`config.mk`:
```
export PLATFORM = asap7
export DESIGN_NAME = pipe_ctrl
export DESIGN_NICKNAME = d
export VERILOG_FILES = /design/src/rtl/pipe_ctrl_pkg.sv /design/src/rtl/pipe_ctrl_wdog.sv /design/src/rtl/pipe_ctrl.sv
export SDC_FILE = /design/constraint.sdc
export NUM_CORES = 1
export LEC_CHECK = 0
export BUFFER_PORTS_ARGS = -buffer_cell BUFx4_ASAP7_75t_R
export CORE_MARGIN = 1
export CORE_UTILIZATION = 44
export CORNER = TC
export DETAILED_ROUTE_END_ITERATION = 10
export PLACE_DENSITY = 0.82
export SLEW_MARGIN = 40
export SYNTH_ARGS = -nofsm -noshare
export SYNTH_HDL_FRONTEND = slang
export SYNTH_HIERARCHICAL = 1
export SYNTH_MINIMUM_KEEP_SIZE = 0
export SYNTH_SLANG_ARGS = --single-unit
```
`constraint.sdc`:
```
# times in ps, capacitances in fF
create_clock -name clk -period 347 [get_ports clk]
set_clock_uncertainty 5 [all_clocks]
set_input_delay 17.35 -clock clk [delete_from_list [all_inputs] [get_ports clk]]
set_output_delay 17.35 -clock clk [all_outputs]
set_load 1 [all_outputs]
```
`src/rtl/pipe_ctrl_pkg.sv`:
```
// Shared constants, enums and the stall-priority decoder for the pipeline controller.
package pipe_ctrl_pkg;

  localparam logic Stop   = 1'b1;
  localparam logic NoStop = 1'b0;

  // Stall vectors: bit0 PC, 1 IF, 2 ID, 3 EX, 4 MEM, 5 WB.
  localparam logic [5:0] STALL_NONE     = 6'b000000;
  localparam logic [5:0] STALL_FROM_IF  = 6'b000011;
  localparam logic [5:0] STALL_FROM_ID  = 6'b000111;
  localparam logic [5:0] STALL_FROM_EX  = 6'b001111;
  localparam logic [5:0] STALL_FROM_MEM = 6'b011111;

  localparam logic [31:0] EXC_VECTOR_DEF = 32'h0000_0020;
  localparam logic [31:0] ERET_CODE_DEF  = 32'h0000_000e;

  typedef enum logic [2:0] {
    CAUSE_NONE = 3'd0,
    CAUSE_IF   = 3'd1,
    CAUSE_ID   = 3'd2,
    CAUSE_EX   = 3'd3,
    CAUSE_MEM  = 3'd4
  } cause_e;

  typedef enum logic [1:0] {
    ST_RUN   = 2'd0,
    ST_STALL = 2'd1,
    ST_FLUSH = 2'd2
  } state_e;

  typedef struct packed {
    logic [5:0] stall;
    cause_e     cause;
  } stall_dec_t;

  // An exception suppresses every stall: the flush already clears the pipe.
  function automatic stall_dec_t decode_stall(input logic exc, input logic req_mem,
                                              input logic req_ex, input logic req_id,
                                              input logic req_if);
    stall_dec_t d;
    d.stall = STALL_NONE;
    d.cause = CAUSE_NONE;
    if (exc) begin
      d.stall = STALL_NONE;
      d.cause = CAUSE_NONE;
    end else if (req_mem) begin
      d.stall = STALL_FROM_MEM;
      d.cause = CAUSE_MEM;
    end else if (req_ex) begin
      d.stall = STALL_FROM_EX;
      d.cause = CAUSE_EX;
    end else if (req_id) begin
      d.stall = STALL_FROM_ID;
      d.cause = CAUSE_ID;
    end else if (req_if) begin
      d.stall = STALL_FROM_IF;
      d.cause = CAUSE_IF;
    end
    return d;
  endfunction

endpackage

```
`src/rtl/pipe_ctrl_wdog.sv`:
```
// Consecutive-stall watchdog: saturating counter plus a sticky timeout flag.
module pipe_ctrl_wdog
  import pipe_ctrl_pkg::*;
#(
  parameter logic [15:0] MAX = 16'd64
) (
  input  logic clk,
  input  logic rst,
  input  logic inc_i,
  input  logic clr_i,
  input  logic wd_clr_i,
  output logic wd_timeout_o
);

  logic [15:0] cnt_q, cnt_d;
  logic        to_q, to_d;
  logic        hit;

  always_comb begin
    cnt_d = cnt_q;
    if (clr_i || !inc_i)  cnt_d = '0;
    else if (cnt_q != MAX) cnt_d = cnt_q + 16'd1;
    hit = (cnt_d == MAX);
    // A fresh timeout beats a simultaneous clear.
    to_d = to_q;
    if (hit)           to_d = 1'b1;
    else if (wd_clr_i) to_d = 1'b0;
  end

  always_ff @(posedge clk) begin
    if (rst) begin
      cnt_q <= '0;
      to_q  <= 1'b0;
    end else begin
      cnt_q <= cnt_d;
      to_q  <= to_d;
    end
  end

  assign wd_timeout_o = to_q;

endmodule

```
`src/rtl/pipe_ctrl.sv`:
```
// Pipeline controller: stall vector, exception flush/redirect, stall FSM, cause and watchdog.
// Define PIPE_CTRL_PERF_EN to add saturating stall-cycle and flush performance counters.
module pipe_ctrl
  import pipe_ctrl_pkg::*;
#(
  parameter int          MAX_STALL  = 64,
  parameter logic [31:0] EXC_VECTOR = EXC_VECTOR_DEF,
  parameter logic [31:0] ERET_CODE  = ERET_CODE_DEF
) (
  input  logic        clk,
  input  logic        rst,
  input  logic        stallreq_if,
  input  logic        stallreq_id,
  input  logic        stallreq_ex,
  input  logic        stallreq_mem,
  input  logic        except_valid,
  input  logic [31:0] except_type,
  input  logic [31:0] cp0_epc,
  output logic [5:0]  stall,
  output logic        flush,
  output logic [31:0] new_pc,
  output logic [2:0]  stall_cause,
  output logic        wd_timeout,
  input  logic        wd_clr
`ifdef PIPE_CTRL_PERF_EN
  ,
  input  logic        perf_clr,
  output logic [31:0] perf_stall_cycles,
  output logic [15:0] perf_flushes
`endif
);

  localparam logic [15:0] MAX16 = 16'(MAX_STALL);

  stall_dec_t dec;
  state_e     state_q, state_d;
  cause_e     cause_q, cause_d;
  logic       stalling;

  always_comb begin
    dec      = decode_stall(except_valid, stallreq_mem, stallreq_ex, stallreq_id, stallreq_if);
    stalling = (dec.stall != STALL_NONE);
    stall    = dec.stall;
    flush    = except_valid;
    new_pc   = '0;
    if (except_valid) new_pc = (except_type == ERET_CODE) ? cp0_epc : EXC_VECTOR;
    cause_d  = dec.cause;
  end

  // Flush dominates from every state; FLUSH lasts one cycle unless re-flushed.
  always_comb begin
    state_d = state_q;
    case (state_q)
      ST_RUN:   if (flush) state_d = ST_FLUSH; else if (stalling) state_d = ST_STALL;
      ST_STALL: if (flush) state_d = ST_FLUSH; else if (!stalling) state_d = ST_RUN;
      ST_FLUSH: if (flush) state_d = ST_FLUSH; else state_d = ST_RUN;
      default:  state_d = ST_RUN;
    endcase
  end

  always_ff @(posedge clk) begin
    if (rst) begin
      state_q <= ST_RUN;
      cause_q <= CAUSE_NONE;
    end else begin
      state_q <= state_d;
      cause_q <= cause_d;
    end
  end

  assign stall_cause = cause_q;

  pipe_ctrl_wdog #(.MAX(MAX16)) u_wdog (
    .clk          (clk),
    .rst          (rst),
    .inc_i        (stalling),
    .clr_i        (flush),
    .wd_clr_i     (wd_clr),
    .wd_timeout_o (wd_timeout)
  );

`ifdef PIPE_CTRL_PERF_EN
  logic [31:0] pstall_q, pstall_d;
  logic [15:0] pflush_q, pflush_d;

  always_comb begin
    pstall_d = pstall_q;
    pflush_d = pflush_q;
    if (perf_clr) begin
      pstall_d = '0;
      pflush_d = '0;
    end else begin
      if (stalling && (pstall_q != '1)) pstall_d = pstall_q + 32'd1;
      if (flush && (pflush_q != '1))    pflush_d = pflush_q + 16'd1;
    end
  end

  always_ff @(posedge clk) begin
    if (rst) begin
      pstall_q <= '0;
      pflush_q <= '0;
    end else begin
      pstall_q <= pstall_d;
      pflush_q <= pflush_d;
    end
  end

  assign perf_stall_cycles = pstall_q;
  assign perf_flushes      = pflush_q;
`endif

endmodule

```
==> results of run 1 <==
[timing repair]
item / 4_1_cts / 5_1_grt
hold buffers: 6 / 0
setup buffers: 0 / 0
hold endpoints to repair: 6 / 0
[where the power goes]
part	leakage, nW	switching [mW]	internal, mW
Clock	0.205	0.0198	0.00906
Sequential	4.39	0.000229	0.0683
Combinational	33.3	0.0128	0.0268
[flip-flops by register name, indices dropped and copies added, names as in the netlist]
| signal | cells |
|---|---|
| stall_cause | 3 |
| u_wdog/cnt_q | 16 |
| u_wdog/wd_timeout_o | 1 |
[kinds of logic after synthesis]
logic type | count (synthesis) | synth area share
buffers and inverters | 34 | 0.116
other | 1 | 0.00195
flip-flops | 20 | 0.260
XOR/XNOR | 5 | 0.0357
AO/OA/AOI/OAI | 20 | 0.101
AND/OR/NAND/NOR | 102 | 0.487
[metal layers]
metal	wire, microns	part of all wire
M4	127	0.20
M7	0	0
M6	0	0
M5	42	0.067
M2	199	0.32
M3	260	0.41
[area by class of cell]
cell class | instances | area (sq um)
Fill cell | 267 | 14.8
Tie cell | 1 | 0.0437
Clock buffer | 3 | 0.219
Sequential cell | 20 | 5.83
Timing Repair Buffer | 126 | 12.6
Tap cell | 52 | 1.52
Multi-Input combinational cell | 127 | 14.0
Inverter | 16 | 0.700
[cells in the mapped netlist]
cell type and n:
DFFHQNx1_ASAP7_75t_R 20, NOR2x1_ASAP7_75t_R 5, OR2x2_ASAP7_75t_R 2, OA211x2_ASAP7_75t_R 4, BUFx2_ASAP7_75t_R 10, XNOR2x2_ASAP7_75t_R 2, XOR2x2_ASAP7_75t_R 3, NAND2x1_ASAP7_75t_R 9
NOR3x1_ASAP7_75t_R 3, OR3x1_ASAP7_75t_R 10, AND5x1_ASAP7_75t_R 1, OR2x6_ASAP7_75t_R 1, AO32x2_ASAP7_75t_R 1, AO21x1_ASAP7_75t_R 3, OA21x2_ASAP7_75t_R 7, OAI21x1_ASAP7_75t_R 2
OA31x2_ASAP7_75t_R 1, TIELOx1_ASAP7_75t_R 1, AND4x1_ASAP7_75t_R 5, AND3x2_ASAP7_75t_R 1, OR5x1_ASAP7_75t_R 3, OR4x1_ASAP7_75t_R 10, AOI21x1_ASAP7_75t_R 2, NAND3x1_ASAP7_75t_R 1
AND4x2_ASAP7_75t_R 30, INVx1_ASAP7_75t_R 16, NOR3x2_ASAP7_75t_R 2, BUFx6f_ASAP7_75t_R 8, AND3x1_ASAP7_75t_R 11, AND2x2_ASAP7_75t_R 8
[critical path: cells and delay by family, from the launching register on]
kind	cells	cell delay (ps)
simple gates	3	163
compound gates	3	77
flops	1	68
[per-stage QoR]
step,hold slack [ps],instances,area (sq um),utilization
final,3.02,345,34.9,0.703
after global routing,0.516,345,34.9,0.703
after CTS,2.37,345,34.9,0.703
after detailed placement,39.7,336,34.2,0.689
after global placement,39.6,336,34.2,0.689
after floorplan,9.22,182,22.5,-
[path summary, 6_finish.rpt]
path              slack [ps]                               end
setup / recovery          23  u_wdog/wd_timeout_o$_SDFFE_PP0P_
hold / removal             3         stall_cause[1]$_SDFF_PP0_
setup reg to reg          23  u_wdog/wd_timeout_o$_SDFFE_PP0P_
hold reg to reg           68        u_wdog/cnt_q[3]$_SDFF_PP0_
==> impl_summary.log, run 1 <==
[metrics] cell chain of the critical path: OR5x1 > OR4x1 > OR2x6 > OA211x2 > AOI21x1 > AO32x2
[metrics] setup slack after placement: 23.4 ps
[metrics] Slew Limit Headroom: 0.661
[metrics] Port Buffer Count: 113
[metrics] Row Count: 26
[metrics] kind of critical path: reg -> reg
[metrics] Num Clock Sinks: 20
[metrics] global router's overall resource usage: 0.0930
[metrics] length in cells of the worst reg-to-reg path: 6
[metrics] M3 capacity usage during global routing: 0.163
[metrics] width of the chip: 9.15 microns
[metrics] remaining antenna violation count: 0
[metrics] post-DP HPWL: 540 microns
[metrics] cell at the slowest stage of the critical path: OR4x1_ASAP7_75t_R
[metrics] clk buf depth: 2
[metrics] critical path launch point: u_wdog/cnt_q[3]$_SDFF_PP0_
[metrics] net count after synthesis: roughly 250
[metrics] IO Count: 115
[metrics] synthesized cell area: 22.5 sq um
[metrics] number of global-route vias before repair: 2180
[metrics] leading area contributor after synthesis: DFFHQNx1_ASAP7_75t_R
[metrics] layer carrying the most global-route usage: M3
[metrics] global routing M4 resource utilization: 0.0891
[metrics] final period demand of the worst path: approximately 320 ps
[metrics] overall power after layout: between 0.1 and 0.15 mW
[metrics] worst ir drop on vdd: 1.27 mV
[metrics] ratio of routed vias to standard cells: ~6.4
[metrics] status: finished, final reports clean
[metrics] Pre-antenna DRT Iters: 4
[metrics] final worst setup slack: approximately 23 ps
[metrics] first-pass GRT wire length: 1010 microns
[metrics] signal arrival time at the worst endpoint: 354 ps
[metrics] reg-to-reg startpoint: u_wdog/cnt_q[3]$_SDFF_PP0_
[metrics] fraction of final layout cells with drive strength greater than 1: 0.652
[metrics] Layout Nets: 367
[metrics] capturing element type of the critical path: flop
[metrics] number of synthesized register bits: 20
[metrics] hold path start: stallreq_id
[metrics] top area cells in the synthesized netlist: DFFHQNx1_ASAP7_75t_R, AND4x2_ASAP7_75t_R, BUFx6f_ASAP7_75t_R, OR4x1_ASAP7_75t_R, AND3x1_ASAP7_75t_R
[metrics] Slowest Stage Delay on Critical Path: 69 ps
[metrics] growth of design area from synthesis to finish: 55.3%
[metrics] Hold Crit Class: in -> reg
[metrics] diodes inserted: 0
[metrics] summed negative setup slack over all endpoints: 0 ps
[metrics] unrepaired setup endpoints after global routing: no
[metrics] post-synthesis instance total: 182
[metrics] DR iter-0 viols: 39
[metrics] post-route DRC violation count: 0
[metrics] Cell variety after synth: 30
[metrics] H-Tree Level Count: 1
[metrics] Slew Viols, Final: 0
[metrics] highest attainable clock frequency: 3090 MHz
[metrics] routed length per instance: 1.82 microns
[metrics] clock latency of the later-clocked register in the worst-skew pair: 46 ps
[metrics] Static Leakage: around 38 nW
[metrics] Clock transition at path regs: 32 ps
[metrics] CTS Root Cell: BUFx2_ASAP7_75t_R
[metrics] most frequent standard cell in the layout excluding fill and tap cells: BUFx4_ASAP7_75t_R
[metrics] average size of a mapped cell: 0.123 sq um
[metrics] area of the placeable core: 49.7 sq um
[metrics] Total Routed Length: around 630 microns
[metrics] number of violations of the max-capacitance limit: 0
[metrics] clock tree from TritonCTS: done
[metrics] data required time of the critical path: 377 ps
[metrics] share of the clock period used by the worst path after layout: 0.933
[metrics] worst slew pin tran: 108 ps
[metrics] initial cell density of the core: 0.452
[metrics] maximum number of pins on one net before global-route repair: 37
[metrics] Chip Height: between 9 and 10 microns
[metrics] fraction of M2 tracks used by global routing: 0.163
[metrics] vias after detailed routing: roughly 2200
[metrics] total gr overflow: 0
[metrics] die area: 83.6 sq um
[metrics] TritonCTS Buffers: 3
[metrics] post-CTS sizing: 0
[metrics] proportion of netlist area held by the largest area contributor: 0.260
[metrics] Crit Path Max Fanout: 9
[metrics] commonest cells after routing, fill and taps aside: BUFx4_ASAP7_75t_R, AND4x2_ASAP7_75t_R, DFFHQNx1_ASAP7_75t_R
[metrics] Power Dens Cells: 3930 nW/um^2
[metrics] routability cong.: 0.602
[metrics] Seq/Total Area, Yosys: 0.260
[metrics] count of cells along the worst hold path: 2
[metrics] number of warnings reported in the yosys synthesis log: 33
[metrics] count of final hold-check violations: 0
[metrics] Setup violations, final: 0
[metrics] Critical Path Source Type: flop
(Power assumes the default switching activity.)
==> inputs of run 2 (changes only) <==
Settings changed: CELL_PAD_IN_SITES_DETAIL_PLACEMENT set to 1, CELL_PAD_IN_SITES_GLOBAL_PLACEMENT set to 2, CORE_UTILIZATION 44 to 24, PLACE_DENSITY 0.82 to unset, PLACE_DENSITY_LB_ADDON set to 0.1.
==> impl_summary.log, run 2 (synthesis gave the netlist of run 1 again) <==
[metrics] status: finished, final reports clean
[metrics] final period demand of the worst path: around 340 ps
[metrics] DR iter-0 viols: 52
[metrics] commonest cells after routing, fill and taps aside: BUFx4_ASAP7_75t_R, AND4x2_ASAP7_75t_R, DFFHQNx1_ASAP7_75t_R
[metrics] share of the clock period used by the worst path after layout: 0.967
[metrics] Clock transition at path regs: 38 ps
[metrics] Row Count: 35
[metrics] highest attainable clock frequency: approximately 3000 MHz
[metrics] Setup violations, final: 0
[metrics] Total Routed Length: approximately 720 microns
[metrics] M4 layer wire length in the routed design: between 100 and 150 microns
[metrics] hold slack: 3.67 ps
[metrics] Pre-antenna DRT Iters: 3
[metrics] post-route design area: 35.5 sq um
[metrics] Num Clock Sinks: 20
[metrics] initial cell density of the core: 0.247
[metrics] area of the placeable core: 90.8 sq um
[metrics] Layout Cells excl Fill: 364
[metrics] length in cells of the worst reg-to-reg path: 6
[metrics] global router's overall resource usage: 0.0646
[metrics] reg-to-reg startpoint: u_wdog/cnt_q[2]$_SDFF_PP0_
[metrics] worst slew pin tran: 116 ps
[metrics] post-CTS sizing: 0
[metrics] Routed M3 length: 271 microns
[metrics] data required time of the critical path: 379 ps
[metrics] first-pass GRT wire length: approximately 1100 microns
[metrics] routed length per instance: 1.97 microns
[metrics] max FFs per register: 16
[metrics] H-Tree Level Count: 1
[metrics] count of final hold-check violations: 0
[metrics] M2 wire length: 256 microns
[metrics] post-DP HPWL: roughly 600 microns
[metrics] kind of critical path: reg -> reg
[metrics] clk buf depth: 2
[metrics] Slew Limit Headroom: 0.637
[metrics] number of global-route vias before repair: about 2300
[metrics] diodes inserted: 0
[metrics] clock tree from TritonCTS: done
[metrics] number of violations of the max-capacitance limit: 0
[metrics] clock latency of the later-clocked register in the worst-skew pair: about 50 ps
[metrics] width of the chip: ~12 microns
[metrics] signal arrival time at the worst endpoint: 367 ps
[metrics] maximum number of pins on one net before global-route repair: 36
[metrics] Slew Viols, Final: 0
[metrics] number of instances in the placed design: 352
[metrics] post-route DRC violation count: 0
[metrics] Power Dens Cells: 3990 nW/um^2
[metrics] Worst R2R End: u_wdog/wd_timeout_o$_SDFFE_PP0P_
[metrics] Layout Nets: 367
[metrics] count of cells along the worst hold path: 4
[metrics] CTS Root Cell: BUFx2_ASAP7_75t_R
[metrics] TritonCTS Buffers: 3
[metrics] Chip Height: 11.7 microns
[metrics] sink of the worst hold path: stall_cause[0]$_SDFF_PP0_
[metrics] die area: 136 sq um
[metrics] unrepaired setup endpoints after global routing: no
[metrics] Crit Path Max Fanout: 9
[metrics] Critical Path Source Type: flop
[metrics] fraction of final layout cells with drive strength greater than 1: 0.653
[metrics] summed negative setup slack over all endpoints: 0 ps
[metrics] Static Leakage: approximately 38 nW
[metrics] IO Count: between 100 and 150
[metrics] capturing element type of the critical path: flop
[metrics] slack of the worst reg-to-reg path: 11 ps
[metrics] most frequent standard cell in the layout excluding fill and tap cells: BUFx4_ASAP7_75t_R
[metrics] total cell area at the placement stage: 34.6 sq um
[metrics] routability cong.: between 0.5 and 0.6
[metrics] Hold Crit Class: in -> reg
[metrics] Highest Signal Layer: M5
[metrics] total gr overflow: 0
[metrics] Top reg by flops: u_wdog/cnt_q
[metrics] vias after detailed routing: 2157
[metrics] growth of design area from synthesis to finish: 57.8%
[metrics] hold path start: rst
[metrics] worst ir drop on vdd: 1.38 mV
[metrics] ratio of routed vias to standard cells: 5.93
[metrics] Port Buffer Count: about 110
[metrics] remaining antenna violation count: 0
==> run 2: cell count changes in the layout (fill, tap and decap cells not counted), sizes merged <==
cell  delta
INV      +1
==> run 2: critical path, cell delays in order, from the launching register on <==
cell and delay [ps]:
DFFHQNx1_ASAP7_75t_R 74, OR5x1_ASAP7_75t_R 55, OR4x1_ASAP7_75t_R 69, OR2x6_ASAP7_75t_R 40
OA211x2_ASAP7_75t_R 37, AOI21x1_ASAP7_75t_R 13, AO32x2_ASAP7_75t_R 28
==> run 2: what timing repair did <==
item	4_1_cts	5_1_grt
setup buffers	0	0
hold endpoints to repair	8	0
hold buffers	8	0
==> run 2: where the power goes <==
group	internal, mW	total (mW)	switching (mW)
combinational	0.0271	0.0401	0.0130
sequential	0.0682	0.0685	0.000219
clock	0.0102	0.0330	0.0228
==> run 2: worst max path at each step <==
stage                               startpoint                          endpoint  slack [ps]
finish              u_wdog/cnt_q[2]$_SDFF_PP0_  u_wdog/wd_timeout_o$_SDFFE_PP0P_          11
CTS                 u_wdog/cnt_q[2]$_SDFF_PP0_  u_wdog/wd_timeout_o$_SDFFE_PP0P_          10
floorplan           u_wdog/cnt_q[1]$_SDFF_PP0_  u_wdog/wd_timeout_o$_SDFFE_PP0P_          24
global route        u_wdog/cnt_q[2]$_SDFF_PP0_  u_wdog/wd_timeout_o$_SDFFE_PP0P_         0.7
global placement    u_wdog/cnt_q[2]$_SDFF_PP0_  u_wdog/wd_timeout_o$_SDFFE_PP0P_          18
detailed placement  u_wdog/cnt_q[2]$_SDFF_PP0_  u_wdog/wd_timeout_o$_SDFFE_PP0P_          16
==> run 2: metrics by stage <==
| step | utilization | worst slack, ps | total power [mW] |
|---|---|---|---|
| 3_5_place_dp | 0.381 | 15.5 | 0.111 |
| 4_1_cts | 0.390 | 10.1 | 0.143 |
| 3_3_place_gp | 0.381 | 18.4 | 0.110 |
| 5_1_grt | 0.390 | 0.687 | 0.145 |
| 6_report | 0.390 | 11.5 | 0.142 |
| 2_1_floorplan | - | 23.9 | 0.0844 |
==> run 2: area by class of cell <==
type / count / area [sq um]
fillers: 578 / 55.4
inverters: 16 / 0.700
tie cells: 1 / 0.0437
flip-flops and latches: 20 / 5.83
clock buffers: 3 / 0.219
well taps: 70 / 2.04
multi-input cells: 127 / 14.0
repair buffers: 126 / 12.6
clock inverters: 1 / 0.0729
==> run 2: metal layers <==
layer / vias to the layer above / track usage
M7: - / 0
M6: 0 / 0
M5: 0 / 0.0315
M4: 66 / 0.0627
M3: 154 / 0.105
M2: 1049 / 0.125
M1: 888 / -
==> inputs of run 3 (changes only) <==
Settings changed: CELL_PAD_IN_SITES_GLOBAL_PLACEMENT 2 to 1, CORE_MARGIN 1 to unset, CORE_UTILIZATION 24 to 32, TNS_END_PERCENT set to 5.
==> impl_summary.log, run 3 (synthesis gave the netlist of run 1 again) <==
[metrics] status: finished, final reports clean
[metrics] cell at the slowest stage of the critical path: DFFHQNx1_ASAP7_75t_R
[metrics] Hold Crit Class: in -> reg
[metrics] Port Buffer Count: 113
[metrics] Slew Viols, Final: 0
[metrics] Post-CTS Setup Inserts: 0
[metrics] Pre-antenna DRT Iters: 3
[metrics] signal arrival time at the worst endpoint: 349 ps
[metrics] crit-path leading delay family: simple AND/OR/NAND/NOR gates
[metrics] share of the clock period used by the worst path after layout: 0.917
[metrics] worst slew pin tran: 108 ps
[metrics] unrepaired setup endpoints after global routing: no
[metrics] ratio of routed vias to standard cells: between 6 and 7
[metrics] global router's overall resource usage: 0.0812
[metrics] number of instances in the placed design: 344
[metrics] slack of the worst reg-to-reg path: 29 ps
[metrics] TritonCTS Buffers: 3
[metrics] Static Leakage: about 38 nW
[metrics] Critical Path Source Type: flop
[metrics] Power Dens Cells: 4100 nW/um^2
[metrics] most frequent standard cell in the layout excluding fill and tap cells: BUFx4_ASAP7_75t_R
[metrics] Setup violations, final: 0
[metrics] clock latency of the later-clocked register in the worst-skew pair: 48 ps
[metrics] hold buffers post-CTS: 5
[metrics] reg-to-reg startpoint: u_wdog/cnt_q[3]$_SDFF_PP0_
[metrics] routability cong.: 0.577
[metrics] first-pass GRT wire length: 1120 microns
[metrics] count of final hold-check violations: 0
[metrics] Layout Nets: 366
[metrics] Bufs and invs on worst path: 0
[metrics] final core occ: 0.522
[metrics] number of global-route vias before repair: 2275
[metrics] Crit Path Max Fanout: 7
[metrics] Layout Cells excl Fill: 353
[metrics] die area: roughly 110 sq um
[metrics] remaining antenna violation count: 0
[metrics] width of the chip: 10.4 microns
[metrics] Chip Height: 10.4 microns
[metrics] clk buf depth: 2
[metrics] data required time of the critical path: 378 ps
[metrics] Slew Limit Headroom: 0.662
[metrics] summed negative setup slack over all endpoints: 0 ps
[metrics] final period demand of the worst path: about 320 ps
[metrics] cell chain of the critical path: OR5x1 > OR4x1 > OR2x6 > OA211x2 > AOI21x1 > AO32x2
[metrics] routed length per instance: between 2 and 2.5 microns
[metrics] post-DP HPWL: 609 microns
[metrics] Total Routed Length: 717 microns
[metrics] capturing element type of the critical path: flop
[metrics] total gr overflow: 0
[metrics] overall power after layout: 0.144 mW
[metrics] IO Count: around 120
[metrics] setup slack after placement: roughly 30 ps
[metrics] maximum number of pins on one net before global-route repair: 36
[metrics] post-CTS sizing: 0
[metrics] highest attainable clock frequency: 3140 MHz
[metrics] worst ir drop on vdd: 1.11 mV
[metrics] initial cell density of the core: 0.334
[metrics] H-Tree Level Count: 1
[metrics] diodes inserted: 0
[metrics] area of the placeable core: 67.4 sq um
[metrics] clock tree from TritonCTS: done
[metrics] hold path start: except_valid
[metrics] number of violations of the max-capacitance limit: 0
[metrics] CTS Root Cell: BUFx2_ASAP7_75t_R
[metrics] Clock transition at path regs: 34 ps
[metrics] Num Clock Sinks: 20
[metrics] Row Count: 30
[metrics] fraction of final layout cells with drive strength greater than 1: 0.652
[metrics] final worst setup slack: 28.9 ps
[metrics] vias after detailed routing: 2208
[metrics] DR iter-0 viols: 50
[metrics] growth of design area from synthesis to finish: 56.5%
[metrics] kind of critical path: reg -> reg
[metrics] post-route DRC violation count: 0
[metrics] commonest cells after routing, fill and taps aside: BUFx4_ASAP7_75t_R, AND4x2_ASAP7_75t_R, DFFHQNx1_ASAP7_75t_R
[metrics] max FFs per register: 16
[metrics] critical path launch point: u_wdog/cnt_q[3]$_SDFF_PP0_
[metrics] Slowest Stage Delay on Critical Path: 68 ps
[metrics] Top reg by flops: u_wdog/cnt_q
[run 3: cell types whose count changed in the layout (fill, tap and decap cells not counted)]
cell / delta
BUFx2_ASAP7_75t_R: -3
BUFx3_ASAP7_75t_R: +2
BUFx4f_ASAP7_75t_R: +1
INVx3_ASAP7_75t_R: -1
[run 3: area by class of cell]
class	instances	area (sq um)
flip-flops and latches	20	5.83
fillers	482	32.2
inverters	16	0.700
multi-input cells	127	14.0
tie cells	1	0.0437
clock buffers	4	0.335
well taps	60	1.75
repair buffers	125	12.5
[run 3: report_power, final]
part | switching [mW] | total, mW | leakage (nW) | internal (mW)
registers | 0.000233 | 0.0685 | 4.39 | 0.0683
clock network | 0.0216 | 0.0358 | 0.341 | 0.0142
logic | 0.0130 | 0.0397 | 33.2 | 0.0267
[run 3: worst paths after layout]
check,cells past startpoint,end
hold / removal,3,stall_cause[2]$_SDFF_PP0_
setup / recovery,6,u_wdog/wd_timeout_o$_SDFFE_PP0P_
hold reg to reg,2,u_wdog/cnt_q[12]$_SDFF_PP0_
setup reg to reg,6,u_wdog/wd_timeout_o$_SDFFE_PP0P_
[run 3: per-stage QoR]
| stage | cell area (sq um) | hold slack (ps) |
|---|---|---|
| after floorplan | 22.5 | 9.22 |
| after global placement | 34.5 | 39.6 |
| after detailed placement | 34.5 | 40.1 |
| after CTS | 35.2 | 0.249 |
| after global routing | 35.2 | 1.30 |
| final | 35.2 | 0.534 |
[run 3: per-layer routing]
metal / vias up / share of wire / wire, microns / track usage
M1: 886 / - / - / -
M2: 1094 / 0.34 / 244 / 0.145
M3: 177 / 0.41 / 293 / 0.143
M4: 51 / 0.18 / 130 / 0.0774
M5: 0 / 0.068 / 49 / 0.0379
M6: 0 / 0 / 0 / 0
M7: - / 0 / 0 / 0
[run 3: tightest hold or removal path: stages]
cell                delay [ps]
BUFx4_ASAP7_75t_R           20
INVx1_ASAP7_75t_R           14
AND3x1_ASAP7_75t_R          19
